<file path="config.mk">
export PLATFORM = ihp-sg13g2
export DESIGN_NAME = split_scan_ctrl
export DESIGN_NICKNAME = d
export VERILOG_FILES = /design/src/rtl/split_scan_pkg.sv /design/src/rtl/split_scan_lfsr.sv /design/src/rtl/split_scan_ctrl.sv
export SDC_FILE = /design/constraint.sdc
export NUM_CORES = 1
export LEC_CHECK = 0
export ABC_AREA = 1
export ABC_CLOCK_PERIOD_IN_PS = 4019
export BUFFER_PORTS_ARGS = -buffer_cell sg13g2_buf_2
export CORE_MARGIN = 17
export CORE_UTILIZATION = 45
export DETAILED_ROUTE_END_ITERATION = 8
export GPL_ROUTABILITY_DRIVEN = 0
export PLACE_DENSITY = 0.74
export SYNTH_ARGS = -nofsm -noshare
export SYNTH_HDL_FRONTEND = slang
export SYNTH_SLANG_ARGS = --single-unit
</file>
<file path="constraint.sdc">
create_clock -name clk -period 4.02 [get_ports clk]
set_clock_uncertainty 0.2 [all_clocks]
set_input_delay 0.402 -clock clk [delete_from_list [all_inputs] [get_ports clk]]
set_output_delay 0.402 -clock clk [all_outputs]
set_load 0.05 [all_outputs]
</file>
<file path="src/rtl/split_scan_pkg.sv">
// Shared types and LFSR helpers for the split checker scan sequencer.
package split_scan_pkg;

  typedef enum logic [1:0] {IDLE, LOAD, EVAL, DONE} scan_state_t;

  localparam int MAX_CAND_W = 185;

  localparam logic [MAX_CAND_W-1:0] TAP_MASK_185 = (MAX_CAND_W'(1) << 184) | (MAX_CAND_W'(1) << 160);
  localparam logic [MAX_CAND_W-1:0] TAP_MASK_16  = MAX_CAND_W'(16'hB400);

  // Unsupported widths fall back to a single top tap so the LFSR still cycles.
  function automatic logic [MAX_CAND_W-1:0] tap_mask(input int width);
    case (width)
      185:     tap_mask = TAP_MASK_185;
      16:      tap_mask = TAP_MASK_16;
      default: tap_mask = MAX_CAND_W'(1) << (width - 1);
    endcase
  endfunction

  function automatic logic [MAX_CAND_W-1:0] lfsr_next(input logic [MAX_CAND_W-1:0] cur,
                                                     input logic [MAX_CAND_W-1:0] mask);
    lfsr_next = (cur >> 1) ^ (cur[0] ? mask : '0);
  endfunction

endpackage

</file>
<file path="src/rtl/split_scan_lfsr.sv">
// Candidate register: loads a nonzero seed, steps a Galois LFSR, or holds.
module split_scan_lfsr
  import split_scan_pkg::*;
#(
  parameter int CAND_W = 185
) (
  input  logic              clk,
  input  logic              rst,
  input  logic              load,
  input  logic              step,
  input  logic [CAND_W-1:0] seed,
  output logic [CAND_W-1:0] cand
);

  localparam logic [MAX_CAND_W-1:0] TAP_FULL = tap_mask(CAND_W);

  logic [CAND_W-1:0]     cand_q, cand_d;
  logic [MAX_CAND_W-1:0] cand_ext;

  always_comb begin
    cand_ext = MAX_CAND_W'(cand_q);
    cand_d   = cand_q;
    if (load)
      cand_d = (seed == '0) ? CAND_W'(1) : seed;
    else if (step)
      cand_d = CAND_W'(lfsr_next(cand_ext, TAP_FULL));
  end

  always_ff @(posedge clk) begin
    if (rst)
      cand_q <= '0;
    else
      cand_q <= cand_d;
  end

  assign cand = cand_q;

endmodule

</file>
<file path="src/rtl/split_scan_ctrl.sv">
// Scan sequencer: walks LFSR candidates until all split checkers accept, the try
// budget runs out, or abort. Define SPLIT_SCAN_STATS_EN to add per-split fail counters.
module split_scan_ctrl
  import split_scan_pkg::*;
#(
  parameter int NUM_SPLITS = 4,
  parameter int CAND_W     = 185,
  parameter int MAX_TRIES  = 1024,
  parameter int TRY_W      = $clog2(MAX_TRIES + 1)
) (
  input  logic                  clk,
  input  logic                  rst,
  input  logic                  start,
  input  logic [CAND_W-1:0]     seed,
  input  logic                  abort,
  output logic [CAND_W-1:0]     cand,
  input  logic [NUM_SPLITS-1:0] split_ok,
  output logic                  busy,
  output logic                  result_valid,
  input  logic                  result_ready,
  output logic                  found,
  output logic [CAND_W-1:0]     solution,
`ifdef SPLIT_SCAN_STATS_EN
  output logic [NUM_SPLITS-1:0][TRY_W-1:0] fail_cnt,
`endif
  output logic [TRY_W-1:0]      tries
);

  scan_state_t       state_q, state_d;
  logic [CAND_W-1:0] seed_q, seed_d;
  logic [CAND_W-1:0] solution_q, solution_d;
  logic [TRY_W-1:0]  tries_q, tries_d;
  logic              busy_q, busy_d;
  logic              valid_q, valid_d;
  logic              found_q, found_d;
  logic              lfsr_load, lfsr_step;
  logic              hit;

  assign hit = &split_ok;

  split_scan_lfsr #(.CAND_W(CAND_W)) u_lfsr (
    .clk  (clk),
    .rst  (rst),
    .load (lfsr_load),
    .step (lfsr_step),
    .seed (seed_q),
    .cand (cand)
  );

  // Termination priority in EVAL: abort, then hit, then budget exhaustion.
  always_comb begin
    state_d    = state_q;
    seed_d     = seed_q;
    solution_d = solution_q;
    tries_d    = tries_q;
    busy_d     = busy_q;
    valid_d    = valid_q;
    found_d    = found_q;
    lfsr_load  = 1'b0;
    lfsr_step  = 1'b0;
    case (state_q)
      IDLE: begin
        if (start) begin
          seed_d  = seed;
          busy_d  = 1'b1;
          state_d = LOAD;
        end
      end
      LOAD: begin
        lfsr_load  = 1'b1;
        tries_d    = '0;
        found_d    = 1'b0;
        solution_d = '0;
        state_d    = EVAL;
      end
      EVAL: begin
        if (abort || hit || tries_q == TRY_W'(MAX_TRIES - 1)) begin
          busy_d  = 1'b0;
          valid_d = 1'b1;
          state_d = DONE;
        end
        if (abort) begin
          found_d = 1'b0;
        end else if (hit) begin
          solution_d = cand;
          found_d    = 1'b1;
        end else if (tries_q == TRY_W'(MAX_TRIES - 1)) begin
          tries_d = TRY_W'(MAX_TRIES);
        end else begin
          lfsr_step = 1'b1;
          tries_d   = tries_q + 1'b1;
        end
      end
      DONE: begin
        if (result_ready) begin
          valid_d = 1'b0;
          state_d = IDLE;
        end
      end
      default: state_d = IDLE;
    endcase
  end

  always_ff @(posedge clk) begin
    if (rst) begin
      state_q    <= IDLE;
      seed_q     <= '0;
      solution_q <= '0;
      tries_q    <= '0;
      busy_q     <= 1'b0;
      valid_q    <= 1'b0;
      found_q    <= 1'b0;
    end else begin
      state_q    <= state_d;
      seed_q     <= seed_d;
      solution_q <= solution_d;
      tries_q    <= tries_d;
      busy_q     <= busy_d;
      valid_q    <= valid_d;
      found_q    <= found_d;
    end
  end

  assign busy         = busy_q;
  assign result_valid = valid_q;
  assign found        = found_q;
  assign solution     = solution_q;
  assign tries        = tries_q;

`ifdef SPLIT_SCAN_STATS_EN
  logic [NUM_SPLITS-1:0][TRY_W-1:0] fail_cnt_q, fail_cnt_d;

  // A cycle that ends on abort is not counted as a checked candidate.
  always_comb begin
    fail_cnt_d = fail_cnt_q;
    if (state_q == LOAD) begin
      fail_cnt_d = '0;
    end else if (state_q == EVAL && !abort) begin
      for (int i = 0; i < NUM_SPLITS; i++)
        if (!split_ok[i])
          fail_cnt_d[i] = fail_cnt_q[i] + 1'b1;
    end
  end

  always_ff @(posedge clk) begin
    if (rst)
      fail_cnt_q <= '0;
    else
      fail_cnt_q <= fail_cnt_d;
  end

  assign fail_cnt = fail_cnt_q;
`endif

endmodule

</file>
==> metrics.cfg, run 1 <==
[clocking]
postCtsSetupBuffers = 0
htreeDepth = 4
cts_buffers = 89
insertion_delay_ps = 340
cts_resized = 0
cts_tree = done
clkSlewWorstSetupHoldPaths_ps = 30
root_buffer = buf_16
cts_buffer_depth = 3
ctsHoldBuffers = 2
clock_sinks = 571

[finish]
fin_cells = 4476
multi_input_comb_area_mm2 = 0.0186
diodes = 0
area_delta_synth_final_pct = 26.9
nets = 4663
nFillCells = 6040
layout-drive-gt1-share = 0.195
seqCellArea_mm2 = 0.0280

[sta]
fmax_ghz = 0.404
drv_fanout = 1
hold_viol = 0
fin_tns_setup_ps = 0
rsz0062_at_grt = false
finalCritPeriodShare = 0.615
worst_pin_slew_ps = 435
setup_viol = 0
slew_headroom = 0.827
maxSlewViolCount = 0
period_needed_ps = 2470

[yosys]
synth_area_leaders = dfrbpq_1, a21oi_1, nor2_1
ys_warn_count = 1
synthMuxAreaShare = 0
ys_seq_area_frac = 0.552
netlist_instances = 3116
synth_xor_area_frac = 0
synthTopCellsByCount = dfrbpq_1, a21oi_1, nor2_1
synth_flop_cell = dfrbpq_1
synth_most_common_cell = dfrbpq_1
syn_area_mm2 = 0.0506
yosys.area.top_type = dfrbpq_1
ys_ff_latch = 571
syn_avg_cell_area_um2 = 16.3
synth_comb_area_leader = simple AND/OR/NAND/NOR gates
synth_top_area_share = 0.552
yosys.area_share.simple = 0.230
synth_compound_area_frac = 0.138
post_synth_num_cell_types = 32

[pwr]
power_density_mw_per_mm2 = 263
vdd_drop_max_mv = 11.0
p_leak_nw = 3310

[floorplan]
core_mm2 = 0.111
die_w_um = 369
dieArea_mm2 = 0.137
io_pins = 578
num_rows = 88
start_util = 0.454
fp.dieH_um = 369
floorplan.tapcells = 0

[min_path]
hold_path.class = input port to flip-flop
min_to = seed_q[77]
min_from = seed[77]
holdPathStages = 3

[critical_path]
critPathKind = flip-flop to flip-flop
r2r_slack_ps = 1550
rr_startpoint = tries[0]
rr_worst_depth = 13
r2r-end = u_lfsr.cand[50]
end_kind = flip-flop
critPathLaunchType = flip-flop
required_ps = 4020
path_max_fanout = 8
crit_arrival_ps = 2470

[global_route]
grtUsageTotal = 0.112
overflow = 0
antenna_found_initial = 0
grt_max_degree = 17
grt_first_pass_wirelength_um = 180000
grt_pass1_vias = 24600

[detailed_routing]
totalWireLength_um = 120000
drc = 0
vias = 24100
initialDrtViolationCount = 1303
wire_per_inst_um = 26.8
antenna_left = 0
via_per_inst = 5.39
firstDrtPassIters = 4

[run_status]
failed_checks = fanout limit
status = complete, but fails checks

[placed_design]
dpl.hpwl_um = 98000
port_buffers = 577
dp_cells = 4375

[job]
drv_cap = 0

final cells by class:
cell class / instances / share of cell area
Sequential cell: 571 / 0.435
Clock buffer: 98 / 0.0692
Multi-Input combinational cell: 2086 / 0.290
Tie cell: 571 / 0.0645
Inverter: 202 / 0.0174
Timing Repair Buffer: 948 / 0.124
worst max path at each step:
stage                      startpoint                to  slack (ps)  cells past startpoint
final                        tries[0]   u_lfsr.cand[50]        1550                     13
after floorplan              tries[0]  u_lfsr.cand[158]        2190                     16
after global routing       state_q[1]      solution[17]        1240                     12
after global placement    split_ok[1]      solution[18]        1420                     11
after CTS                    tries[0]   u_lfsr.cand[50]        1460                     13
after detailed placement  split_ok[1]      solution[20]        1350                     12
cells by family (layout without fill, tap and decap cells):
kind of cell / count (synthesis) / count (layout)
buffers and inverters: 458 / 1248
AO/OA/AOI/OAI: 768 / 768
AND/OR/NAND/NOR: 1318 / 1318
flip-flops: 571 / 571
other: 1 / 571
metrics by stage:
stage          power [mW]   util  worst slack (ps)  instance area (um^2)  hold slack (ps)
6_report             16.9  0.577              1550                 64300             76.3
5_1_grt              17.5  0.577              1240                 64300             2.18
4_1_cts              16.9  0.577              1460                 64300             1.66
3_5_place_dp         11.7  0.536              1350                 59800             94.3
3_3_place_gp         11.6  0.536              1420                 59800             92.7
2_1_floorplan        10.9      -              2190                 54800             76.6
cell usage in the layout (no fill, tap or decap), drive strengths merged, types with 5 or more instances in the layout:
master,instances
nand4,5
nand2b,5
o21ai,196
dfrbpq,571
nor2,463
a21oi,569
nor3,192
buf,1043
inv,202
nand2,274
tiehi,571
nand3,194
nor2b,177
registers in the layout, summed over array words and instances (netlist names):
signal / cells
u_lfsr.cand: 185
busy: 1
seed_q: 185
state_q: 2
result_valid: 1
solution: 185
tries: 11
found: 1
routing by layer:
layer | global-route usage | routed length, um | vias up
Metal2 | 0.276 | 64000 | 10700
Metal4 | 0.00332 | 3600 | 6
Metal3 | 0.177 | 52400 | 482
Metal1 | - | - | 12900
Metal5 | 0 | 58 | -
critical path, stage by stage, from the launching register on:
cell and delay [ps]:
dfrbpq_1 270, nand2_2 80, nor3_2 90, nand3_1 160, or2_1 180, nand2_2 120
nand2_2 240, inv_4 100, buf_2 150, buf_1 170, buf_1 190, buf_1 210
nor2b_1 70, nor3_1 90
where the power goes:
group / internal (mW) / total, mW / switching [mW]
Combinational: 0.925 / 2.82 / 1.89
Clock: 3.54 / 5.28 / 1.74
Sequential: 8.45 / 8.80 / 0.350
Total: 12.9 / 16.9 / 3.98
Note: power is estimated with default switching activity, not from simulation.
==> run 2, diff against run 1 <==
--- a/config.mk
+++ b/config.mk
@@ -6,13 +6,13 @@
 export NUM_CORES = 1
 export LEC_CHECK = 0
 export ABC_AREA = 1
-export ABC_CLOCK_PERIOD_IN_PS = 4019
+export ABC_CLOCK_PERIOD_IN_PS = 2250
 export BUFFER_PORTS_ARGS = -buffer_cell sg13g2_buf_2
 export CORE_MARGIN = 17
 export CORE_UTILIZATION = 45
 export DETAILED_ROUTE_END_ITERATION = 8
 export GPL_ROUTABILITY_DRIVEN = 0
-export PLACE_DENSITY = 0.74
+export PLACE_DENSITY = 0.77
 export SYNTH_ARGS = -nofsm -noshare
 export SYNTH_HDL_FRONTEND = slang
 export SYNTH_SLANG_ARGS = --single-unit
==> constraint.sdc (replaced) <==
create_clock -name clk -period 2.25 [get_ports clk]
set_clock_uncertainty 0.2 [all_clocks]
set_input_delay 0.225 -clock clk [delete_from_list [all_inputs] [get_ports clk]]
set_output_delay 0.225 -clock clk [all_outputs]
set_load 0.05 [all_outputs]
==> run 2 against run 1 <==
The run still ends with fanout limit unresolved. Wire length increased by 8.8%. Sequential share of layout area down 2.3 points. Total power rose by 81%. Largest power group unchanged. Die area did not move. Critical path depth fell by 1. Via count increased by 8.3%.
==> metrics.cfg, run 2 (same netlist as run 1, synthesis figures left out) <==
[run_status]
status = complete, but fails checks
failed_checks = fanout limit

[sta]
worst_pin_slew_ps = 330
rsz0062_at_grt = false
drv_fanout = 1
holdWs_ps = 98.2
hold_viol = 0
fin_tns_setup_ps = 0
fmax_ghz = 0.501
finalCritPeriodShare = 0.887
setup_viol = 0
period_needed_ps = 1990
maxSlewViolCount = 0
slew_headroom = 0.868

[detailed_routing]
initialDrtViolationCount = 1505
antenna_left = 0
via_per_inst = 5.56
drc = 0
vias = 26100
totalWireLength_um = 131000
firstDrtPassIters = 5
wire_per_inst_um = 27.8

[clocking]
clock_sinks = 571
cts_buffers = 89
postCtsSetupBuffers = 0
root_buffer = buf_16
cts_buffer_depth = 3
clkSlewWorstSetupHoldPaths_ps = 30
insertion_delay_ps = 350
htreeDepth = 4
cts_tree = done

[floorplan]
floorplan.tapcells = 0
die_w_um = 369
fp.dieH_um = 369
start_util = 0.454
io_pins = 578
dieArea_mm2 = 0.137
num_rows = 88
core_mm2 = 0.111

[finish]
fin_cells = 4702
layout-drive-gt1-share = 0.196
final_core_util = 0.609
nets = 4889
most-common-layout-cells = buf_2, dfrbpq_1, tiehi
mostFrequentLayoutCell = buf_2
diodes = 0
area_delta_synth_final_pct = 34.1
nFillCells = 5648

[placed_design]
dpl.hpwl_um = 99300
port_buffers = 577
dp_cells = 4414

[job]
drv_cap = 0

[pwr]
power_density_mw_per_mm2 = 451
p_leak_nw = 3190
vdd_drop_max_mv = 10.0
power_mw = 30.7

[min_path]
hold_path.class = flip-flop to flip-flop

[critical_path]
path_max_fanout = 8
critPathKind = flip-flop to flip-flop
end_kind = flip-flop
crit_arrival_ps = 1980
required_ps = 2230
critPathLaunchType = flip-flop

[global_route]
grt_max_degree = 17
overflow = 0
grt_first_pass_wirelength_um = 194000
antenna_found_initial = 0
grt_pass1_vias = 26200
grtUsageTotal = 0.122

run 2: worst paths after layout:
kind | start | end | slack [ps] | cells after the start
worst min-delay path | seed_q[14] | seed_q[14] | 100 | 2
worst min register to register | seed_q[14] | seed_q[14] | 100 | 2
worst max-delay path | state_q[0] | u_lfsr.cand[55] | 260 | 12
worst max register to register | state_q[0] | u_lfsr.cand[55] | 260 | 12
run 2: where the power goes:
part	switching [mW]	internal [mW]
sequential	0.633	15.1
clock	3.14	6.32
combinational	3.51	1.95
total	7.29	23.4
run 2: stage by stage:
| step | setup slack [ps] | cell area (um^2) |
|---|---|---|
| 2_1_floorplan | 423 | 54800 |
| 3_3_place_gp | 231 | 60400 |
| 5_1_grt | 37.9 | 67900 |
| 6_report | 255 | 67900 |
| 4_1_cts | 105 | 67900 |
| 3_5_place_dp | 187 | 60400 |
run 2: layer usage:
layer | part of all wire | vias to the layer above | GRT usage | wire length (um)
Metal1 | - | 13400 | - | -
Metal2 | 0.51 | 11800 | 0.302 | 67200
Metal3 | 0.42 | 908 | 0.184 | 55200
Metal4 | 0.062 | 10 | 0.0133 | 8090
Metal5 | 0.00075 | - | 0.000273 | 98
run 2: final cells by class:
type,count,area (um^2),area share
timing repair buffer,1174,11600,0.171
tie,571,4140,0.0610
sequential,571,28000,0.412
multi-input combinational,2086,18600,0.274
clock buffer,98,4450,0.0654
inverter,202,1120,0.0165
run 2: what timing repair did:
item	in CTS	in global routing
endpoints found under the setup margin	0	5
endpoints found under the hold margin	189	0
hold buffers	190	0
resized for setup	0	4
run 2: worst max-delay path, cell delays in order (launching register included):
cell	delay, ps
dfrbpq_1	210
inv_1	80
nor2_2	120
inv_2	110
buf_2	140
buf_1	120
buf_1	140
buf_1	140
buf_1	170
nor2_1	110
a21oi_1	60
nor2b_1	90
nor3_1	130
==> run 3, diff against run 2 <==
--- a/config.mk
+++ b/config.mk
@@ -8,10 +8,12 @@
 export ABC_AREA = 1
 export ABC_CLOCK_PERIOD_IN_PS = 2250
 export BUFFER_PORTS_ARGS = -buffer_cell sg13g2_buf_2
+export CAP_MARGIN = 20
 export CORE_MARGIN = 17
 export CORE_UTILIZATION = 45
 export DETAILED_ROUTE_END_ITERATION = 8
 export GPL_ROUTABILITY_DRIVEN = 0
+export MAX_ROUTING_LAYER = Metal4
 export PLACE_DENSITY = 0.77
 export SYNTH_ARGS = -nofsm -noshare
 export SYNTH_HDL_FRONTEND = slang
==> run 3 against run 2 <==
The flow still finishes with violations (fanout limit). Sequential cell count stayed put. Critical path depth stayed put. Worst setup slack worse by 61 ps. Wire length hardly changed. Design area hardly changed. Clock power hardly changed. Non-clock buffer count stayed put. Global-route usage is 4.6 points higher. Count of clock-buffer cells in the layout stayed put. Largest power group unchanged. Highest routed layer is now Metal4.
==> metrics.cfg, run 3 (same netlist as run 1, synthesis figures left out) <==
[detailed_routing]
initialDrtViolationCount = 1587
vias = 26200
routed-wl-metal4_um = 8440
wl_metal3_um = 55000
wire_per_inst_um = 27.8
via_per_inst = 5.57
totalWireLength_um = 131000
antenna_left = 0
firstDrtPassIters = 4
drc = 0
drt-metal2-wl_um = 67100

[sta]
timing.final.ws_setup_ps = 194
finalCritPeriodShare = 0.914
period_needed_ps = 2060
fmax_ghz = 0.486
hold_viol = 0
maxSlewViolCount = 0
holdWs_ps = 98.3
setup_viol = 0
worst_pin_slew_ps = 316
fin_tns_setup_ps = 0
slew_headroom = 0.874
rsz0062_at_grt = false
drv_fanout = 1

[clocking]
insertion_delay_ps = 350
root_buffer = buf_16
clkSlewWorstSetupHoldPaths_ps = 30
cts_buffers = 89
htreeDepth = 4
cts_buffer_depth = 3
clock_sinks = 571
cts_tree = done
postCtsSetupBuffers = 0

[finish]
nFillCells = 5648
area_delta_synth_final_pct = 34.1
seqCellArea_mm2 = 0.0280
layout-drive-gt1-share = 0.196
multi_input_comb_area_mm2 = 0.0186
mostFrequentLayoutCell = buf_2
nets = 4889
most-common-layout-cells = buf_2, dfrbpq_1, tiehi
diodes = 0
fin_cells = 4702

[critical_path]
critPathKind = flip-flop to flip-flop
path_depth = 12
required_ps = 2230
cp-startpoint = tries[9]
cpMostUsedCell = nand2_2
path_cells = nand2_1 -> nor3_2 -> nand3_1 -> or2_1 -> nand2_2 -> nand2_2 -> inv_4 -> buf_8 -> buf_2 -> buf_1 -> nor2b_1 -> nor3_1
crit_path_max_incr_delay_ps = 220
cp_slowest_cell = dfrbpq_1
crit_arrival_ps = 2040
end_kind = flip-flop
path_max_fanout = 8
cp_num_buf_inv = 4
crit_family = simple AND/OR/NAND/NOR gates
critPathLaunchType = flip-flop
rr_worst_depth = 12
rr_startpoint = tries[9]

[job]
drv_cap = 0

[global_route]
overflow = 0
grt_first_pass_wirelength_um = 195000
grtUsageTotal = 0.168
grt_max_degree = 17
grt_pass1_vias = 26400
antenna_found_initial = 0

[pwr]
clkPwrFrac = 0.309
power.switching_mw = 7.28
p_int_mw = 23.4
seq_power_share = 0.513
power_density_mw_per_mm2 = 451
sw_frac_of_total = 0.238
p_leak_nw = 3190
vdd_drop_max_mv = 10.0
p_comb_frac = 0.178

[floorplan]
dieArea_mm2 = 0.137
io_pins = 578
core_mm2 = 0.111
floorplan.tapcells = 0
num_rows = 88
fp.dieH_um = 369
start_util = 0.454
die_w_um = 369

[placed_design]
dp_cells = 4414
port_buffers = 577
dpl.hpwl_um = 99300
place_ws_ps = 187

[run_status]
status = complete, but fails checks
failed_checks = fanout limit

[min_path]
min_from = seed_q[14]
hold_path.class = flip-flop to flip-flop
holdPathStages = 2

[run 3: changes by cell type in the layout (fill, tap and decap cells not counted)]
cell and change:
buf_2 -1, buf_1 +1
[run 3: what timing repair did]
action | 4_1_cts | 5_1_grt
setup endpoints to repair | 0 | 5
resized for setup | 0 | 3
endpoints found under the hold margin | 189 | 0
hold buffers | 190 | 0
[run 3: metal layers]
metal | track usage | up-vias | part of all wire
Metal5 | - | - | 0
Metal4 | 0.0133 | 0 | 0.065
Metal3 | 0.184 | 902 | 0.42
Metal2 | 0.303 | 11900 | 0.51
Metal1 | - | 13400 | -
[run 3: tightest hold or removal path: cells and delay by family, from the launching register on]
kind / cells / cell delay (ps)
compound gates: 1 / 50
buf+inv: 1 / 40
flops: 1 / 170
[run 3: worst paths after layout]
kind	slack, ps	to
worst max-delay path	190	u_lfsr.cand[55]
worst min-delay path	100	seed_q[14]
worst max register to register	190	u_lfsr.cand[55]
worst min register to register	100	seed_q[14]
[run 3: per-stage QoR]
step	util	area, um^2	total power [mW]
2_1_floorplan	-	54800	19.5
3_3_place_gp	0.542	60400	20.9
3_5_place_dp	0.542	60400	21.0
4_1_cts	0.609	67900	30.6
5_1_grt	0.609	67900	31.7
6_report	0.609	67900	30.7
[run 3: area by class of cell]
class | instances | area share
sequential | 571 | 0.412
inverter | 202 | 0.0165
tie | 571 | 0.0610
clock buffer | 98 | 0.0655
timing repair buffer | 1174 | 0.171
multi-input combinational | 2086 | 0.274
[run 3: power groups by stage]
stage	clock (mW)	combinational (mW)	sequential, mW
after floorplan	0	2.94	16.5
after global placement	0	5.09	15.8
after detailed placement	0	5.17	15.8
after CTS	9.50	5.40	15.7
after global routing	9.89	5.94	15.8
final	9.46	5.46	15.7
